Note: the PDK is modified. The flow below ran on ASAP7 with modified .lib files, in which the cells' delays, pin capacitances and power were randomly rescaled. The results are therefore not those of the original ASAP7. The other PDK files (.lef, .gds, wire RC) are unchanged.

## config.mk

```make
export PLATFORM = asap7
export DESIGN_NAME = seq_write_controller
export DESIGN_NICKNAME = d
export VERILOG_FILES = /design/src/rtl/seq_write_controller.sv
export SDC_FILE = /design/constraint.sdc
export NUM_CORES = 1
export LEC_CHECK = 0
export BUFFER_PORTS_ARGS = -buffer_cell BUFx2_ASAP7_75t_R
export CAP_MARGIN = 20
export CORE_ASPECT_RATIO = 1.5
export CORE_MARGIN = 1
export CORE_UTILIZATION = 55
export CORNER = WC
export DETAILED_ROUTE_END_ITERATION = 7
export GPL_TIMING_DRIVEN = 1
export PLACE_DENSITY = 0.76
export SLEW_MARGIN = 0
export SYNTH_ARGS = -nofsm -noshare
export SYNTH_HDL_FRONTEND = slang
export SYNTH_SLANG_ARGS = --single-unit
export WC_NLDM_LIB_FILES = /design/modified/asap7sc7p5t_AO_RVT_SS_nldm_211120.lib /design/modified/asap7sc7p5t_INVBUF_RVT_SS_nldm_220122.lib /design/modified/asap7sc7p5t_OA_RVT_SS_nldm_211120.lib /design/modified/asap7sc7p5t_SIMPLE_RVT_SS_nldm_211120.lib /design/modified/asap7sc7p5t_SEQ_RVT_SS_nldm_220123.lib
```

## constraint.sdc

```tcl
# times in ps, capacitances in fF
create_clock -name clk -period 520 [get_ports clk]
set_input_delay 0 -clock clk [delete_from_list [all_inputs] [get_ports clk]]
set_output_delay 0 -clock clk [all_outputs]
set_load 1 [all_outputs]
```

## src/rtl/seq_write_controller.sv

```systemverilog
// seq_write_controller
// Steps through a small pattern memory and replays each entry as a single
// register write on the signal generator bus, one step every tempo+1 clocks
// (at least two). A host port can inject direct writes at any time and wins
// the bus over a sequencer write in the same cycle.
//
// Build option: SEQ_LOOP_EN -- when defined, the loop input makes playback
// wrap from the last step back to step 0; otherwise loop is ignored and
// playback always ends with a done pulse.
//
// state  | meaning
// IDLE   | not playing; only host writes reach the bus
// ISSUE  | current step's write is due this cycle (held while the host owns the bus)
// WAIT   | step written; counting clocks until the next tick

module seq_write_controller #(
   parameter  int STEPS = 8,
   parameter  int DIV_W = 16,
   localparam int SW    = $clog2(STEPS)
) (
   input  logic             clk,
   input  logic             rst,
   input  logic             start,
   input  logic             stop,
   input  logic             loop,
   input  logic [DIV_W-1:0] tempo,
   input  logic [SW-1:0]    length,
   input  logic             prog_we,
   input  logic [SW-1:0]    prog_addr,
   input  logic [7:0]       prog_data,
   input  logic             host_req,
   input  logic [2:0]       host_addr,
   input  logic [4:0]       host_data,
   output logic             host_ack,
   output logic             write_strobe,
   output logic [2:0]       address,
   output logic [4:0]       data,
   output logic             busy,
   output logic [SW-1:0]    step,
   output logic             done
);

   typedef enum logic [1:0] {
      S_IDLE  = 2'd0,
      S_ISSUE = 2'd1,
      S_WAIT  = 2'd2
   } state_t;

   state_t           state_q, state_d;
   logic [SW-1:0]    step_q, step_d;
   logic [DIV_W-1:0] cnt_q, cnt_d;
   logic             done_q, done_d;
   logic [2:0]       addr_q, addr_d;
   logic [4:0]       data_q, data_d;
   logic [7:0]       mem_q [STEPS];

   logic             host_go;
   logic             seq_fire;
   logic             loop_ok;
   logic [7:0]       entry;
   logic             is_rest;
   logic [DIV_W-1:0] tempo_m1;
   logic             tick;

`ifdef SEQ_LOOP_EN
   assign loop_ok = loop;
`else
   logic unused_loop;
   assign unused_loop = loop;
   assign loop_ok     = 1'b0;
`endif

   // The host grant is qualified by reset so nothing reaches the bus while rst is low.
   assign host_go  = host_req & rst;
   assign entry    = mem_q[step_q];
   assign is_rest  = (entry[7:5] == 3'b111);
   // A step lasts tempo+1 clocks: one ISSUE cycle plus tempo WAIT cycles (at least one).
   assign tempo_m1 = (tempo == '0) ? '0 : tempo - DIV_W'(1);
   assign tick     = (cnt_q >= tempo_m1);

   // Next-state, step advance and tick counter.
   always_comb begin
      state_d  = state_q;
      step_d   = step_q;
      cnt_d    = cnt_q;
      done_d   = 1'b0;
      seq_fire = 1'b0;
      case (state_q)
         S_IDLE: begin
            if (start) begin
               state_d = S_ISSUE;
               step_d  = '0;
            end
         end
         S_ISSUE: begin
            // A rest needs no bus, so it never waits behind the host.
            if (is_rest) begin
               state_d = S_WAIT;
               cnt_d   = '0;
            end else if (!host_go) begin
               seq_fire = 1'b1;
               state_d  = S_WAIT;
               cnt_d    = '0;
            end
         end
         S_WAIT: begin
            if (tick) begin
               if (step_q >= length) begin
                  if (loop_ok) begin
                     step_d  = '0;
                     state_d = S_ISSUE;
                  end else begin
                     state_d = S_IDLE;
                     done_d  = 1'b1;
                  end
               end else begin
                  step_d  = step_q + SW'(1);
                  state_d = S_ISSUE;
               end
            end else if (cnt_q != {DIV_W{1'b1}}) begin
               cnt_d = cnt_q + DIV_W'(1);
            end
         end
         default: begin
            state_d = S_IDLE;
         end
      endcase
      // Abort overrides everything: no pending write, no done, step frozen.
      if (stop) begin
         state_d  = S_IDLE;
         step_d   = step_q;
         seq_fire = 1'b0;
         done_d   = 1'b0;
      end
   end

   // Bus mux: host first, then the sequencer, otherwise hold the last value.
   always_comb begin
      addr_d = addr_q;
      data_d = data_q;
      if (host_go) begin
         addr_d = host_addr;
         data_d = host_data;
      end else if (seq_fire) begin
         addr_d = entry[7:5];
         data_d = entry[4:0];
      end
   end

   assign host_ack     = host_go;
   assign write_strobe = host_go | seq_fire;
   assign address      = addr_d;
   assign data         = data_d;
   assign busy         = (state_q != S_IDLE);
   assign step         = step_q;
   assign done         = done_q;

   // Controller state, timing and bus hold registers.
   always_ff @(posedge clk or negedge rst) begin
      if (!rst) begin
         state_q <= S_IDLE;
         step_q  <= '0;
         cnt_q   <= '0;
         done_q  <= 1'b0;
         addr_q  <= '0;
         data_q  <= '0;
      end else begin
         state_q <= state_d;
         step_q  <= step_d;
         cnt_q   <= cnt_d;
         done_q  <= done_d;
         addr_q  <= addr_d;
         data_q  <= data_d;
      end
   end

   // Pattern memory; the current step reads the value stored before this edge.
   always_ff @(posedge clk or negedge rst) begin
      if (!rst) begin
         for (int i = 0; i < STEPS; i++) begin
            mem_q[i] <= 8'h00;
         end
      end else if (prog_we) begin
         mem_q[prog_addr] <= prog_data;
      end
   end

endmodule
```

## asap7_excerpts/config.mk

```make
# Some lines of asap7/config.mk
# The design's config.mk overrides what is set with ?=.
export DONT_USE_CELLS          = *x1p*_ASAP7* *xp*_ASAP7*
export DONT_USE_CELLS          += SDF* ICG*
export IO_PLACER_H             ?= M4
export IO_PLACER_V             ?= M5
export MIN_ROUTING_LAYER       ?= M2
export MIN_CLK_ROUTING_LAYER   ?= M4
export MAX_ROUTING_LAYER       ?= M7
```

## asap7_excerpts/tech.lef

```lef
# Some lines of asap7/lef/asap7_tech_1x_201209.lef
LAYER M1
  TYPE ROUTING ;
  DIRECTION VERTICAL ;
  PITCH 0.036 ;
  WIDTH 0.018 ;
END M1
LAYER M2
  TYPE ROUTING ;
  DIRECTION HORIZONTAL ;
  WIDTH 0.018 ;
  PITCH 0.045 0.036 ;
END M2
LAYER M3
  TYPE ROUTING ;
  DIRECTION VERTICAL ;
  PITCH 0.036 ;
  WIDTH 0.018 ;
END M3
LAYER M4
  TYPE ROUTING ;
  DIRECTION HORIZONTAL ;
  PITCH 0.048 ;
  WIDTH 0.024 ;
END M4
LAYER M5
  TYPE ROUTING ;
  DIRECTION VERTICAL ;
  PITCH 0.048 ;
  WIDTH 0.024 ;
END M5
LAYER M6
  TYPE ROUTING ;
  DIRECTION HORIZONTAL ;
  PITCH 0.064 ;
  WIDTH 0.032 ;
END M6
LAYER M7
  TYPE ROUTING ;
  DIRECTION VERTICAL ;
  PITCH 0.064 ;
  WIDTH 0.032 ;
  TYPE ROUTING ;
  DIRECTION VERTICAL ;
END M7
# Some lines of asap7/lef/asap7sc7p5t_28_R_1x_220121a.lef
SITE asap7sc7p5t
  CLASS CORE ;
  SIZE 0.054 BY 0.270 ;
END asap7sc7p5t
```

## asap7_excerpts/setRC.tcl

```tcl
# Some lines of asap7/setRC.tcl
# Resistance in kohm and capacitance in fF, per um of wire. Final timing uses extracted values instead.
set_layer_rc -layer M2 -resistance 4.62311E-02 -capacitance 1.84542E-01
set_layer_rc -layer M3 -resistance 3.63251E-02 -capacitance 1.53955E-01
set_layer_rc -layer M4 -resistance 2.03083E-02 -capacitance 1.89434E-01
set_layer_rc -layer M5 -resistance 1.93005E-02 -capacitance 1.71593E-01
set_layer_rc -layer M6 -resistance 1.18619E-02 -capacitance 1.76146E-01
set_layer_rc -layer M7 -resistance 1.25311E-02 -capacitance 1.47030E-01
set_wire_rc -signal -resistance 3.23151E-02 -capacitance 1.73323E-01
set_wire_rc -clock -resistance 5.13971E-02 -capacitance 1.44549E-01
```

## asap7_excerpts/modified/cells.lib

```liberty
/* modified .lib (not the original values) */
/* Excerpt of the modified library that the flow read. Cells: for some kinds of gate, the type with
   the most total area after synthesis. Some cells of the worst setup path after layout are
   included. Delay tables are given for some arcs of that path, cut to the rows and columns near its
   slews and loads. Of an arc's conditions, only those that set its delay on the path are kept.
   Further tables are examples, with their first few index points only. Units and nominal
   conditions, the same in each file, are given once. Other cells, attributes and tables are
   omitted. */
/* /design/modified/asap7sc7p5t_AO_RVT_SS_nldm_211120.lib (modified) */
library (asap7sc7p5t_AO_RVT_SS_nldm_211120) {
  delay_model : table_lookup;
  capacitive_load_unit (1,ff);
  leakage_power_unit : "1pW";
  time_unit : "1ps";
  voltage_unit : "1V";
  nom_voltage : 0.63;
  lu_table_template (delay_template_7x7_x1) {
    variable_1 : input_net_transition;
    variable_2 : total_output_net_capacitance;
  }
  power_lut_template (power_template_7x7_x1) {
    variable_1 : input_transition_time;
    variable_2 : total_output_net_capacitance;
  }
  cell (AO21x1_ASAP7_75t_R) {
    area : 0.08748;
    leakage_power () {
      value : 1723.22;
    }
    pin (Y) {
      direction : output;
      function : "(A1 * A2) + (B)";
      internal_power () {
        related_pin : "B";
        when : "(!A1 * !A2)";
        rise_power (power_template_7x7_x1) {
          index_1 ("5, 10");
          index_2 ("0.72, 1.44");
          values ( \
            "0.0577972, 0.0596932", \
            "0.056123, 0.0580924" \
          );
        }
      }
    }
    pin (A1) {
      direction : input;
      capacitance : 0.519651;
    }
    pin (A2) {
      direction : input;
      capacitance : 0.533535;
    }
    pin (B) {
      direction : input;
      capacitance : 0.534432;
    }
  }
  cell (AO22x2_ASAP7_75t_R) {
    area : 0.1458;
    pin (Y) {
      direction : output;
      function : "(A1 * A2) + (B1 * B2)";
      timing () {
        related_pin : "A1";
        timing_sense : positive_unate;
        timing_type : combinational;
        when : "(A2 * !B1 * B2)";
        cell_rise (delay_template_7x7_x1) {
          index_1 ("20, 40");
          index_2 ("1.44, 2.88");
          values ( \
            "31.8589, 37.186", \
            "36.4179, 41.7642" \
          );
        }
      }
    }
    pin (A1) {
      direction : input;
      capacitance : 0.475542;
    }
    pin (A2) {
      direction : input;
      capacitance : 0.521956;
    }
    pin (B1) {
      direction : input;
      capacitance : 0.50936;
    }
    pin (B2) {
      direction : input;
      capacitance : 0.548946;
    }
  }
}
/* /design/modified/asap7sc7p5t_INVBUF_RVT_SS_nldm_220122.lib (modified) */
library (asap7sc7p5t_INVBUF_RVT_SS_nldm_211120) {
  lu_table_template (delay_template_7x7_x1) {
    variable_1 : input_net_transition;
    variable_2 : total_output_net_capacitance;
  }
  cell (BUFx2_ASAP7_75t_R) {
    area : 0.0729;
    leakage_power () {
      value : 3092.88;
    }
    pin (Y) {
      direction : output;
      function : "A";
      timing () {
        related_pin : "A";
        timing_sense : positive_unate;
        timing_type : combinational;
        cell_rise (delay_template_7x7_x1) {
          index_1 ("5, 10, 20");
          index_2 ("1.44, 2.88");
          values ( \
            "14.8883, 18.1199", \
            "16.0456, 19.2916", \
            "18.2372, 21.4539" \
          );
        }
      }
    }
    pin (A) {
      direction : input;
      capacitance : 0.460915;
    }
  }
  cell (INVx1_ASAP7_75t_R) {
    area : 0.04374;
    leakage_power () {
      value : 1004.16;
    }
    pin (Y) {
      direction : output;
      function : "!A";
      timing () {
        related_pin : "A";
        timing_sense : negative_unate;
        timing_type : combinational;
        cell_rise (delay_template_7x7_x1) {
          index_1 ("5, 10, 20");
          index_2 ("0.72, 1.44");
          values ( \
            "8.2469, 12.1373", \
            "9.71556, 13.6328", \
            "12.6243, 16.6239" \
          );
        }
      }
    }
    pin (A) {
      direction : input;
      capacitance : 0.509314;
    }
  }
}
/* /design/modified/asap7sc7p5t_OA_RVT_SS_nldm_211120.lib (modified) */
library (asap7sc7p5t_OA_RVT_SS_nldm_211120) {
  lu_table_template (delay_template_7x7_x1) {
    variable_1 : input_net_transition;
    variable_2 : total_output_net_capacitance;
  }
  cell (OA211x2_ASAP7_75t_R) {
    area : 0.11664;
    pin (Y) {
      direction : output;
      function : "(A1 * B * C) + (A2 * B * C)";
      timing () {
        related_pin : "B";
        timing_sense : positive_unate;
        timing_type : combinational;
        when : "(A1 * A2 * C)";
        cell_fall (delay_template_7x7_x1) {
          index_1 ("20, 40");
          index_2 ("1.44, 2.88");
          values ( \
            "36.8458, 40.8283", \
            "41.3414, 45.3212" \
          );
        }
      }
    }
    pin (A1) {
      direction : input;
      capacitance : 0.49777;
    }
    pin (A2) {
      direction : input;
      capacitance : 0.529543;
    }
    pin (B) {
      direction : input;
      capacitance : 0.401436;
    }
    pin (C) {
      direction : input;
      capacitance : 0.412672;
    }
  }
  cell (OA21x2_ASAP7_75t_R) {
    area : 0.10206;
    leakage_power () {
      value : 4816.66;
    }
    pin (Y) {
      direction : output;
      function : "(A1 * B) + (A2 * B)";
    }
    pin (A1) {
      direction : input;
      capacitance : 0.564306;
    }
    pin (A2) {
      direction : input;
      capacitance : 0.597216;
    }
    pin (B) {
      direction : input;
      capacitance : 0.584769;
    }
  }
}
/* /design/modified/asap7sc7p5t_SIMPLE_RVT_SS_nldm_211120.lib (modified) */
library (asap7sc7p5t_SIMPLE_RVT_SS_nldm_211120) {
  lu_table_template (delay_template_7x7_x1) {
    variable_1 : input_net_transition;
    variable_2 : total_output_net_capacitance;
  }
  power_lut_template (power_template_7x7_x1) {
    variable_1 : input_transition_time;
    variable_2 : total_output_net_capacitance;
  }
  cell (AND3x1_ASAP7_75t_R) {
    area : 0.08748;
    leakage_power () {
      value : 1568.11;
    }
    pin (Y) {
      direction : output;
      function : "(A * B * C)";
      timing () {
        related_pin : "A";
        timing_sense : positive_unate;
        timing_type : combinational;
        cell_rise (delay_template_7x7_x1) {
          index_1 ("5, 10");
          index_2 ("0.72, 1.44");
          values ( \
            "20.0651, 23.7152", \
            "20.8225, 24.4511" \
          );
        }
      }
    }
    pin (A) {
      direction : input;
      capacitance : 0.565128;
    }
    pin (B) {
      direction : input;
      capacitance : 0.526467;
    }
    pin (C) {
      direction : input;
      capacitance : 0.525653;
    }
  }
  cell (MAJx2_ASAP7_75t_R) {
    area : 0.13122;
    leakage_power () {
      value : 5515.83;
    }
    pin (Y) {
      direction : output;
      function : "(A * B) + (A * C) + (B * C)";
      timing () {
        related_pin : "A";
        timing_sense : positive_unate;
        timing_type : combinational;
        cell_rise (delay_template_7x7_x1) {
          index_1 ("5, 10");
          index_2 ("1.44, 2.88, 5.76");
          values ( \
            "16.1721, 19.1757, 24.3772", \
            "16.9501, 19.9453, 25.1531" \
          );
        }
      }
    }
    pin (A) {
      direction : input;
      capacitance : 0.41691;
    }
    pin (B) {
      direction : input;
      capacitance : 0.784672;
    }
    pin (C) {
      direction : input;
      capacitance : 0.661966;
    }
  }
  cell (NAND2x1_ASAP7_75t_R) {
    area : 0.08748;
    leakage_power () {
      value : 1234.08;
    }
    pin (Y) {
      direction : output;
      function : "(!A) + (!B)";
    }
    pin (A) {
      direction : input;
      capacitance : 0.91565;
    }
    pin (B) {
      direction : input;
      capacitance : 0.9152;
    }
  }
  cell (NAND2x2_ASAP7_75t_R) {
    area : 0.1458;
    pin (Y) {
      direction : output;
      function : "(!A) + (!B)";
      timing () {
        related_pin : "A";
        timing_sense : negative_unate;
        timing_type : combinational;
        cell_rise (delay_template_7x7_x1) {
          index_1 ("20, 40");
          index_2 ("2.88, 5.76");
          values ( \
            "23.6962, 32.6203", \
            "30.8079, 39.9345" \
          );
        }
      }
    }
    pin (A) {
      direction : input;
      capacitance : 1.77331;
    }
    pin (B) {
      direction : input;
      capacitance : 1.89184;
    }
  }
  cell (NOR2x1_ASAP7_75t_R) {
    area : 0.08748;
    leakage_power () {
      value : 2380.45;
    }
    pin (Y) {
      direction : output;
      function : "(!A * !B)";
      internal_power () {
        related_pin : "B";
        rise_power (power_template_7x7_x1) {
          index_1 ("5, 10");
          index_2 ("0.72, 1.44");
          values ( \
            "0.139669, 0.141702", \
            "0.135924, 0.138363" \
          );
        }
      }
    }
    pin (A) {
      direction : input;
      capacitance : 0.68635;
    }
    pin (B) {
      direction : input;
      capacitance : 0.697627;
    }
  }
  cell (NOR3x2_ASAP7_75t_R) {
    area : 0.2916;
    pin (Y) {
      direction : output;
      function : "(!A * !B * !C)";
      timing () {
        related_pin : "B";
        timing_sense : negative_unate;
        timing_type : combinational;
        cell_fall (delay_template_7x7_x1) {
          index_1 ("40, 80, 160");
          index_2 ("1.44, 2.88, 5.76, 11.52");
          values ( \
            "24.2404, 28.161, 35.0214, 48.0199", \
            "33.0213, 38.5471, 47.5009, 61.9513", \
            "46.2758, 53.6056, 65.6302, 85.4899" \
          );
        }
      }
    }
    pin (A) {
      direction : input;
      capacitance : 1.82751;
    }
    pin (B) {
      direction : input;
      capacitance : 1.77886;
    }
    pin (C) {
      direction : input;
      capacitance : 1.63535;
    }
  }
  cell (OR3x1_ASAP7_75t_R) {
    area : 0.08748;
    leakage_power () {
      value : 1201.74;
    }
    pin (Y) {
      direction : output;
      function : "(A) + (B) + (C)";
    }
    pin (A) {
      direction : input;
      capacitance : 0.604097;
    }
    pin (B) {
      direction : input;
      capacitance : 0.561993;
    }
    pin (C) {
      direction : input;
      capacitance : 0.562566;
    }
  }
  cell (OR4x1_ASAP7_75t_R) {
    area : 0.10206;
    pin (Y) {
      direction : output;
      function : "(A) + (B) + (C) + (D)";
      timing () {
        related_pin : "D";
        timing_sense : positive_unate;
        timing_type : combinational;
        cell_fall (delay_template_7x7_x1) {
          index_1 ("20, 40");
          index_2 ("0.72, 1.44, 2.88");
          values ( \
            "51.3463, 56.7797, 65.4615", \
            "54.0869, 59.5267, 68.2017" \
          );
        }
      }
    }
    pin (A) {
      direction : input;
      capacitance : 0.609387;
    }
    pin (B) {
      direction : input;
      capacitance : 0.560868;
    }
    pin (C) {
      direction : input;
      capacitance : 0.556438;
    }
    pin (D) {
      direction : input;
      capacitance : 0.577441;
    }
  }
  cell (OR4x2_ASAP7_75t_R) {
    area : 0.11664;
    pin (Y) {
      direction : output;
      function : "(A) + (B) + (C) + (D)";
      timing () {
        related_pin : "A";
        timing_sense : positive_unate;
        timing_type : combinational;
        cell_fall (delay_template_7x7_x1) {
          index_1 ("20, 40");
          index_2 ("1.44, 2.88");
          values ( \
            "57.0126, 63.3239", \
            "60.8789, 67.1761" \
          );
        }
      }
    }
    pin (A) {
      direction : input;
      capacitance : 0.607646;
    }
    pin (B) {
      direction : input;
      capacitance : 0.558545;
    }
    pin (C) {
      direction : input;
      capacitance : 0.555936;
    }
    pin (D) {
      direction : input;
      capacitance : 0.575614;
    }
  }
  cell (TIEHIx1_ASAP7_75t_R) {
    area : 0.04374;
    leakage_power () {
      value : 1.24137;
    }
    pin (H) {
      direction : output;
      function : "1";
    }
  }
  cell (XNOR2x2_ASAP7_75t_R) {
    area : 0.16038;
    leakage_power () {
      value : 3345.56;
    }
    pin (Y) {
      direction : output;
      function : "(A * B) + (!A * !B)";
      timing () {
        related_pin : "A";
        timing_sense : positive_unate;
        timing_type : combinational;
        when : "B";
        cell_rise (delay_template_7x7_x1) {
          index_1 ("5, 10");
          index_2 ("1.44, 2.88, 5.76");
          values ( \
            "22.8804, 27.103, 34.3989", \
            "23.8299, 28.054, 35.3506" \
          );
        }
      }
    }
    pin (A) {
      direction : input;
      capacitance : 0.748819;
    }
    pin (B) {
      direction : input;
      capacitance : 0.712797;
    }
  }
}
/* /design/modified/asap7sc7p5t_SEQ_RVT_SS_nldm_220123.lib (modified) */
library (asap7sc7p5t_SEQ_RVT_SS_nldm_220123) {
  lu_table_template (delay_template_7x7) {
    variable_1 : input_net_transition;
    variable_2 : total_output_net_capacitance;
  }
  power_lut_template (passive_power_template_7x1) {
    variable_1 : input_transition_time;
  }
  cell (DFFASRHQNx1_ASAP7_75t_R) {
    area : 0.37908;
    leakage_power () {
      value : 6767.42;
    }
    pin (QN) {
      direction : output;
      function : "IQN";
      timing () {
        related_pin : "CLK";
        timing_sense : non_unate;
        timing_type : rising_edge;
        cell_fall (delay_template_7x7) {
          index_1 ("10, 20, 40");
          index_2 ("0.72, 1.44, 2.88");
          values ( \
            "60.8113, 67.7482, 78.255", \
            "63.5505, 70.47, 80.9804", \
            "68.6604, 75.5792, 86.0968" \
          );
        }
      }
    }
    pin (CLK) {
      direction : input;
      capacitance : 0.416623;
      internal_power () {
        when : "(!D * !RESETN * !SETN * !QN)";
        rise_power (passive_power_template_7x1) {
          index_1 ("5, 10");
          values ( \
            "0.159201, 0.158022" \
          );
        }
      }
    }
    pin (D) {
      direction : input;
      capacitance : 0.506699;
    }
    pin (RESETN) {
      direction : input;
      capacitance : 0.675864;
    }
    pin (SETN) {
      direction : input;
      capacitance : 0.985354;
    }
    ff (IQN,IQNN) {
      clear : "!SETN";
      clocked_on : "CLK";
      next_state : "!D";
      preset : "!RESETN";
    }
  }
}
```

# results with the modified .lib
# Cells and area after synthesis, for the excerpt's cell types

Cells by type:

| library cell                  | count | total area (um2) |
|---|---|---|
| DFFASRHQNx1                   | 94    | 35.634 |
| AO21x1                        | 72    | 6.299 |
| NOR2x1                        | 67    | 5.861 |
| NAND2x1                       | 65    | 5.686 |
| OA21x2                        | 50    | 5.103 |
| BUFx2                         | 56    | 4.082 |
| OA211x2                       | 35    | 4.082 |
| INVx1                         | 72    | 3.149 |
| OR3x1                         | 33    | 2.887 |
| AND3x1                        | 24    | 2.100 |
| XNOR2x2                       | 9     | 1.443 |
| OR4x1                         | 14    | 1.429 |
| MAJx2                         | 5     | 0.656 |
| NOR3x2                        | 1     | 0.292 |
| AO22x2                        | 1     | 0.146 |
| NAND2x2                       | 1     | 0.146 |
| OR4x2                         | 1     | 0.117 |
| TIEHIx1                       | 1     | 0.044 |
| types not in the excerpt (21) | 106   | 14.143 |
| total                         | 707   | 93.297 |

# Worst setup path after layout, arc by arc

With extracted wires. A load is pins plus wire; the timer also models wire resistance, so a delay can differ from the table's value at that load.

Path type: flip-flop to flip-flop
Launch clock arrival: 55.2 ps

Arcs:

| library cell | pins    | edge in and out | wire delay to the input (ps) | input slew (ps) | fanout | output load (fF) | cell delay (ps) |
|---|---|---|---|---|---|---|---|
| DFFASRHQNx1  | CLK->QN | rise->fall      | 0.0                          | 27.1            | 2      | 1.28             | 70.7 |
| OR5x1        | D->Y    | fall->fall      | 0.1                          | 31.2            | 2      | 1.64             | 71.4 |
| OR4x1        | D->Y    | fall->fall      | 0.3                          | 31.5            | 3      | 2.58             | 65.0 |
| OR4x1        | A->Y    | fall->fall      | 0.4                          | 36.9            | 2      | 1.52             | 54.4 |
| OR4x2        | A->Y    | fall->fall      | 0.2                          | 27.1            | 2      | 2.52             | 63.0 |
| NAND2x2      | A->Y    | fall->rise      | 0.3                          | 29.6            | 4      | 4.19             | 31.1 |
| NOR3x2       | B->Y    | rise->fall      | 0.3                          | 48.3            | 6      | 3.82             | 32.6 |
| OA211x2      | B->Y    | fall->fall      | 0.3                          | 35.7            | 1      | 1.01             | 39.2 |
| AOI211x1     | C->Y    | fall->rise      | 0.1                          | 14.0            | 2      | 1.26             | 23.0 |
| AO22x2       | A1->Y   | rise->rise      | 0.1                          | 38.4            | 1      | 0.54             | 32.7 |

Arrival time: 540.2 ps
Data required time: 553.2 ps
Slack: 13.0 ps

# results with the modified .lib
==> flow_metrics.py <==
metrics = {
    "floorplan": {
        "dieArea_um2": 227,
        "die_w_um": 12.6,
        "initial_core_util_pct": 56.3,
        "core_um2": 166,
        "pin_count": 60,
        "die_h_um": 18.0,
        "rows": 58,
    },
    "layout": {
        "multi_input_area_um2": 50.2,
        "utilization_pct": 66.3,
        "post_route_cells_drive_above_1_share_pct": 34.4,
        "layout_common_cells": "BUFx2 (124), DFFASRHQNx1 (94), TIEHIx1 (94)",
        "antenna_cells": 0,
        "seqCellArea_um2": 35.6,
        "fillers": 881,
        "fin_nets": 943,
        "mostFrequentLayoutCell": "BUFx2",
        "synthToLayoutAreaGrowth_pct": 17.7,
    },
    "detailed_routing": {
        "first_pass_iters": 4,
        "final_antenna_net_count": 0,
        "wl_mm": 1.97,
        "route.detailed.drc": 0,
        "wl_per_cell_um": 1.93,
        "first_iter_violations": 120,
        "post_drt_via_cell_ratio": 6.92,
        "vias": 7047,
    },
    "synth": {
        "avgSynthCellArea_um2": 0.132,
        "synthCells": 707,
        "yosysWarnings": 1,
        "ys_async_sr_fraction_pct": 100,
        "ys_dominant_reg_cell": "DFFASRHQNx1",
        "netlist_area_um2": 93.3,
        "yosysTopAreaCellShare_pct": 38.2,
        "synth-seq-cells": 94,
        "synth_largest_area_cell": "DFFASRHQNx1",
        "ys_top_cells_by_area": "DFFASRHQNx1 (38%), AO21x1 (6.8%), NOR2x1 (6.3%), NAND2x1 (6.1%), OA21x2 (5.5%)",
        "seq_area_frac_synth_pct": 38.2,
        "synth_cell_types": 39,
    },
    "sta": {
        "fin_crit_sh_pct": 97.5,
        "finalMaxSlewViolations": 0,
        "min_period_ps": 507,
        "rsz0062_at_grt": "no",
        "setup_viol": 0,
        "clock.fmax_mhz": 1970,
        "worst-slew-pin-transition_ps": 262,
        "relSlewSlack_pct": 18.1,
        "finClkSkew_ps": 4.97,
        "hold_viol_final": 0,
    },
    "power_and_ir_drop": {
        "max-vdd-ir-drop_v": 0.00205,
        "power_density_nw_per_um2": 3350,
        "leakage_nw": 1610,
        "pwr-share-seq_pct": 41.5,
        "intPower_mw": 0.216,
        "switchingPower_mw": 0.150,
        "comb_power_share_pct": 34.6,
        "pwr-share-clk_pct": 23.9,
        "total_power_mw": 0.368,
        "p_sw_share_pct": 40.8,
    },
    "critical_path": {
        "cp_cell_sequence": "OR5x1 -> OR4x1 -> OR4x1 -> OR4x2 -> NAND2x2 -> NOR3x2 -> OA211x2 -> AOI211x1 -> AO22x2",
        "worstPathArrival_ps": 540,
        "crit_top_cell": "OR4x1",
        "reg2reg_to": "cnt_q[7]",
        "path_buf_inv": 0,
        "cp_data_required_time_ps": 553,
        "cp_slowest_stage_delay_ps": 71,
        "crit_family": "simple AND/OR/NAND/NOR gates",
        "worstPathMaxFanout": 6,
        "path_depth": 9,
        "reg2reg_depth": 9,
        "startpoint": "cnt_q[1]",
        "r2r_slack_ps": 13,
        "crit_end": "cnt_q[7]",
        "reg2reg_from": "cnt_q[1]",
        "critPathKind": "register to register",
        "crit_path_top_delay_cell": "OR5x1",
        "end_kind": "register",
        "cp-start-kind": "register",
    },
    "placed_design": {
        "hpwl_mm": 1.40,
        "gp_congestion": 0.545,
        "numPortBuffers": 58,
    },
    "clock_tree": {
        "cts-resized-gates": 0,
        "cts_max_level": 3,
        "clock_sinks": 94,
        "root_buffer": "BUFx4",
        "clk_latency_ps": 56,
        "cts_buffers": 9,
        "tritoncts": "done",
        "clockBufferDepth": 2,
        "clk_pin_slew_ps": 27,
    },
    "grt": {
        "grt_use_total_pct": 10.6,
        "grt_pass1_wl_mm": 3.21,
        "grt_max_degree": 80,
        "gr-total-overflow": 0,
        "grt_pass1_vias": 6802,
    },
    "job": {
        "cap_violations": 0,
    },
    "min_path": {
        "hold_class": "primary input to register",
    },
    "run_status": {
        "outcome": "completed",
    },
}
-- per-layer routing --
layer / vias up / wire length, µm / GRT usage [%]
M7: - / 0 / 0
M6: 0 / 0 / 0
M5: 0 / 66 / 2.75
M4: 68 / 141 / 1.68
M3: 380 / 1130 / 25.1
M2: 3873 / 628 / 21.5
M1: 2726 / - / -
-- per-stage QoR --
stage	hold WS, ps	cells	area (µm²)	TNS (ps)	setup WS [ps]
2_1_floorplan	-20.9	800	97.4	-55.7	-22.2
3_3_place_gp	7.84	938	103	0	24.5
3_5_place_dp	9.45	938	103	0	17.7
4_1_cts	0.0158	1016	110	0	12.3
5_1_grt	0.432	1019	110	0	0.793
6_report	1.47	1019	110	0	13.0
-- final cells by class --
cell class	count	share of cell area, %
Multi-Input combinational cell	482	45.7
Sequential cell	94	32.4
Timing Repair Buffer	145	9.97
Tie cell	94	3.74
Tap cell	116	3.08
Inverter	72	2.87
Clock buffer	11	1.30
Clock inverter	5	0.889
-- worst reg2reg max path, stage delays in order (launching register included) --
cell and delay (ps):
DFFASRHQNx1 71, OR5x1 71, OR4x1 65, OR4x1 55, OR4x2 63, NAND2x2 31
NOR3x2 33, OA211x2 39, AOI211x1 23, AO22x2 33
-- repair_timing --
item,4_1_cts,5_1_grt
hold endpoints to repair,90,4
hold buffers,62,3
setup buffers,0,0
-- cells in the mapped netlist (3+ instances only) --
cell type / count
AND2x2: 15
AND3x1: 24
AND4x1: 13
AND5x1: 3
AO21x1: 72
AO221x1: 4
AO222x2: 3
AO31x2: 6
AOI211x1: 5
AOI21x1: 5
BUFx2: 56
DFFASRHQNx1: 94
INVx1: 72
MAJx2: 5
NAND2x1: 65
NOR2x1: 67
NOR3x1: 4
OA211x2: 35
OA21x2: 50
OA31x2: 7
OAI21x1: 10
OR2x2: 11
OR3x1: 33
OR4x1: 14
OR5x1: 6
XNOR2x2: 9
-- registers in the layout, indices dropped and copies added, names as in the netlist --
name and flops:
mem_q 64, step 3, data_q 5, state_q 2, cnt_q 16, addr_q 3, done 1
-- kinds of logic after synthesis --
kind of cell | count (synthesis) | synth area share (%)
adder cells (fa/ha/maj) | 5 | 0.703
AO/OA/AOI/OAI | 208 | 25.7
flip-flops | 94 | 38.2
AND/OR/NAND/NOR | 260 | 25.9
XOR/XNOR | 9 | 1.55
other | 1 | 0.0469
buffers and inverters | 130 | 7.94
-- worst min-delay path by stage --
stage / startpoint / endpoint / slack [ps] / cells after the start
global route: prog_addr[2] / mem_q[56] / 0.4 / 3
CTS: prog_data[3] / mem_q[27] / 0.02 / 4
detailed placement: rst / data_q[4] / 9 / 1
floorplan: rst / addr_q[0] / -21 / 0
finish: prog_data[7] / mem_q[31] / 1 / 4
global placement: rst / data_q[0] / 8 / 1
-- power by group through the flow --
stage               Combinational, mW  Sequential [mW]  Clock, mW
finish                          0.127            0.153     0.0878
global route                    0.135            0.154     0.0935
CTS                             0.126            0.153     0.0878
detailed placement              0.119            0.155          0
global placement                0.116            0.154          0
floorplan                      0.0995            0.151          0
Note: power is estimated with default switching activity, not from simulation.
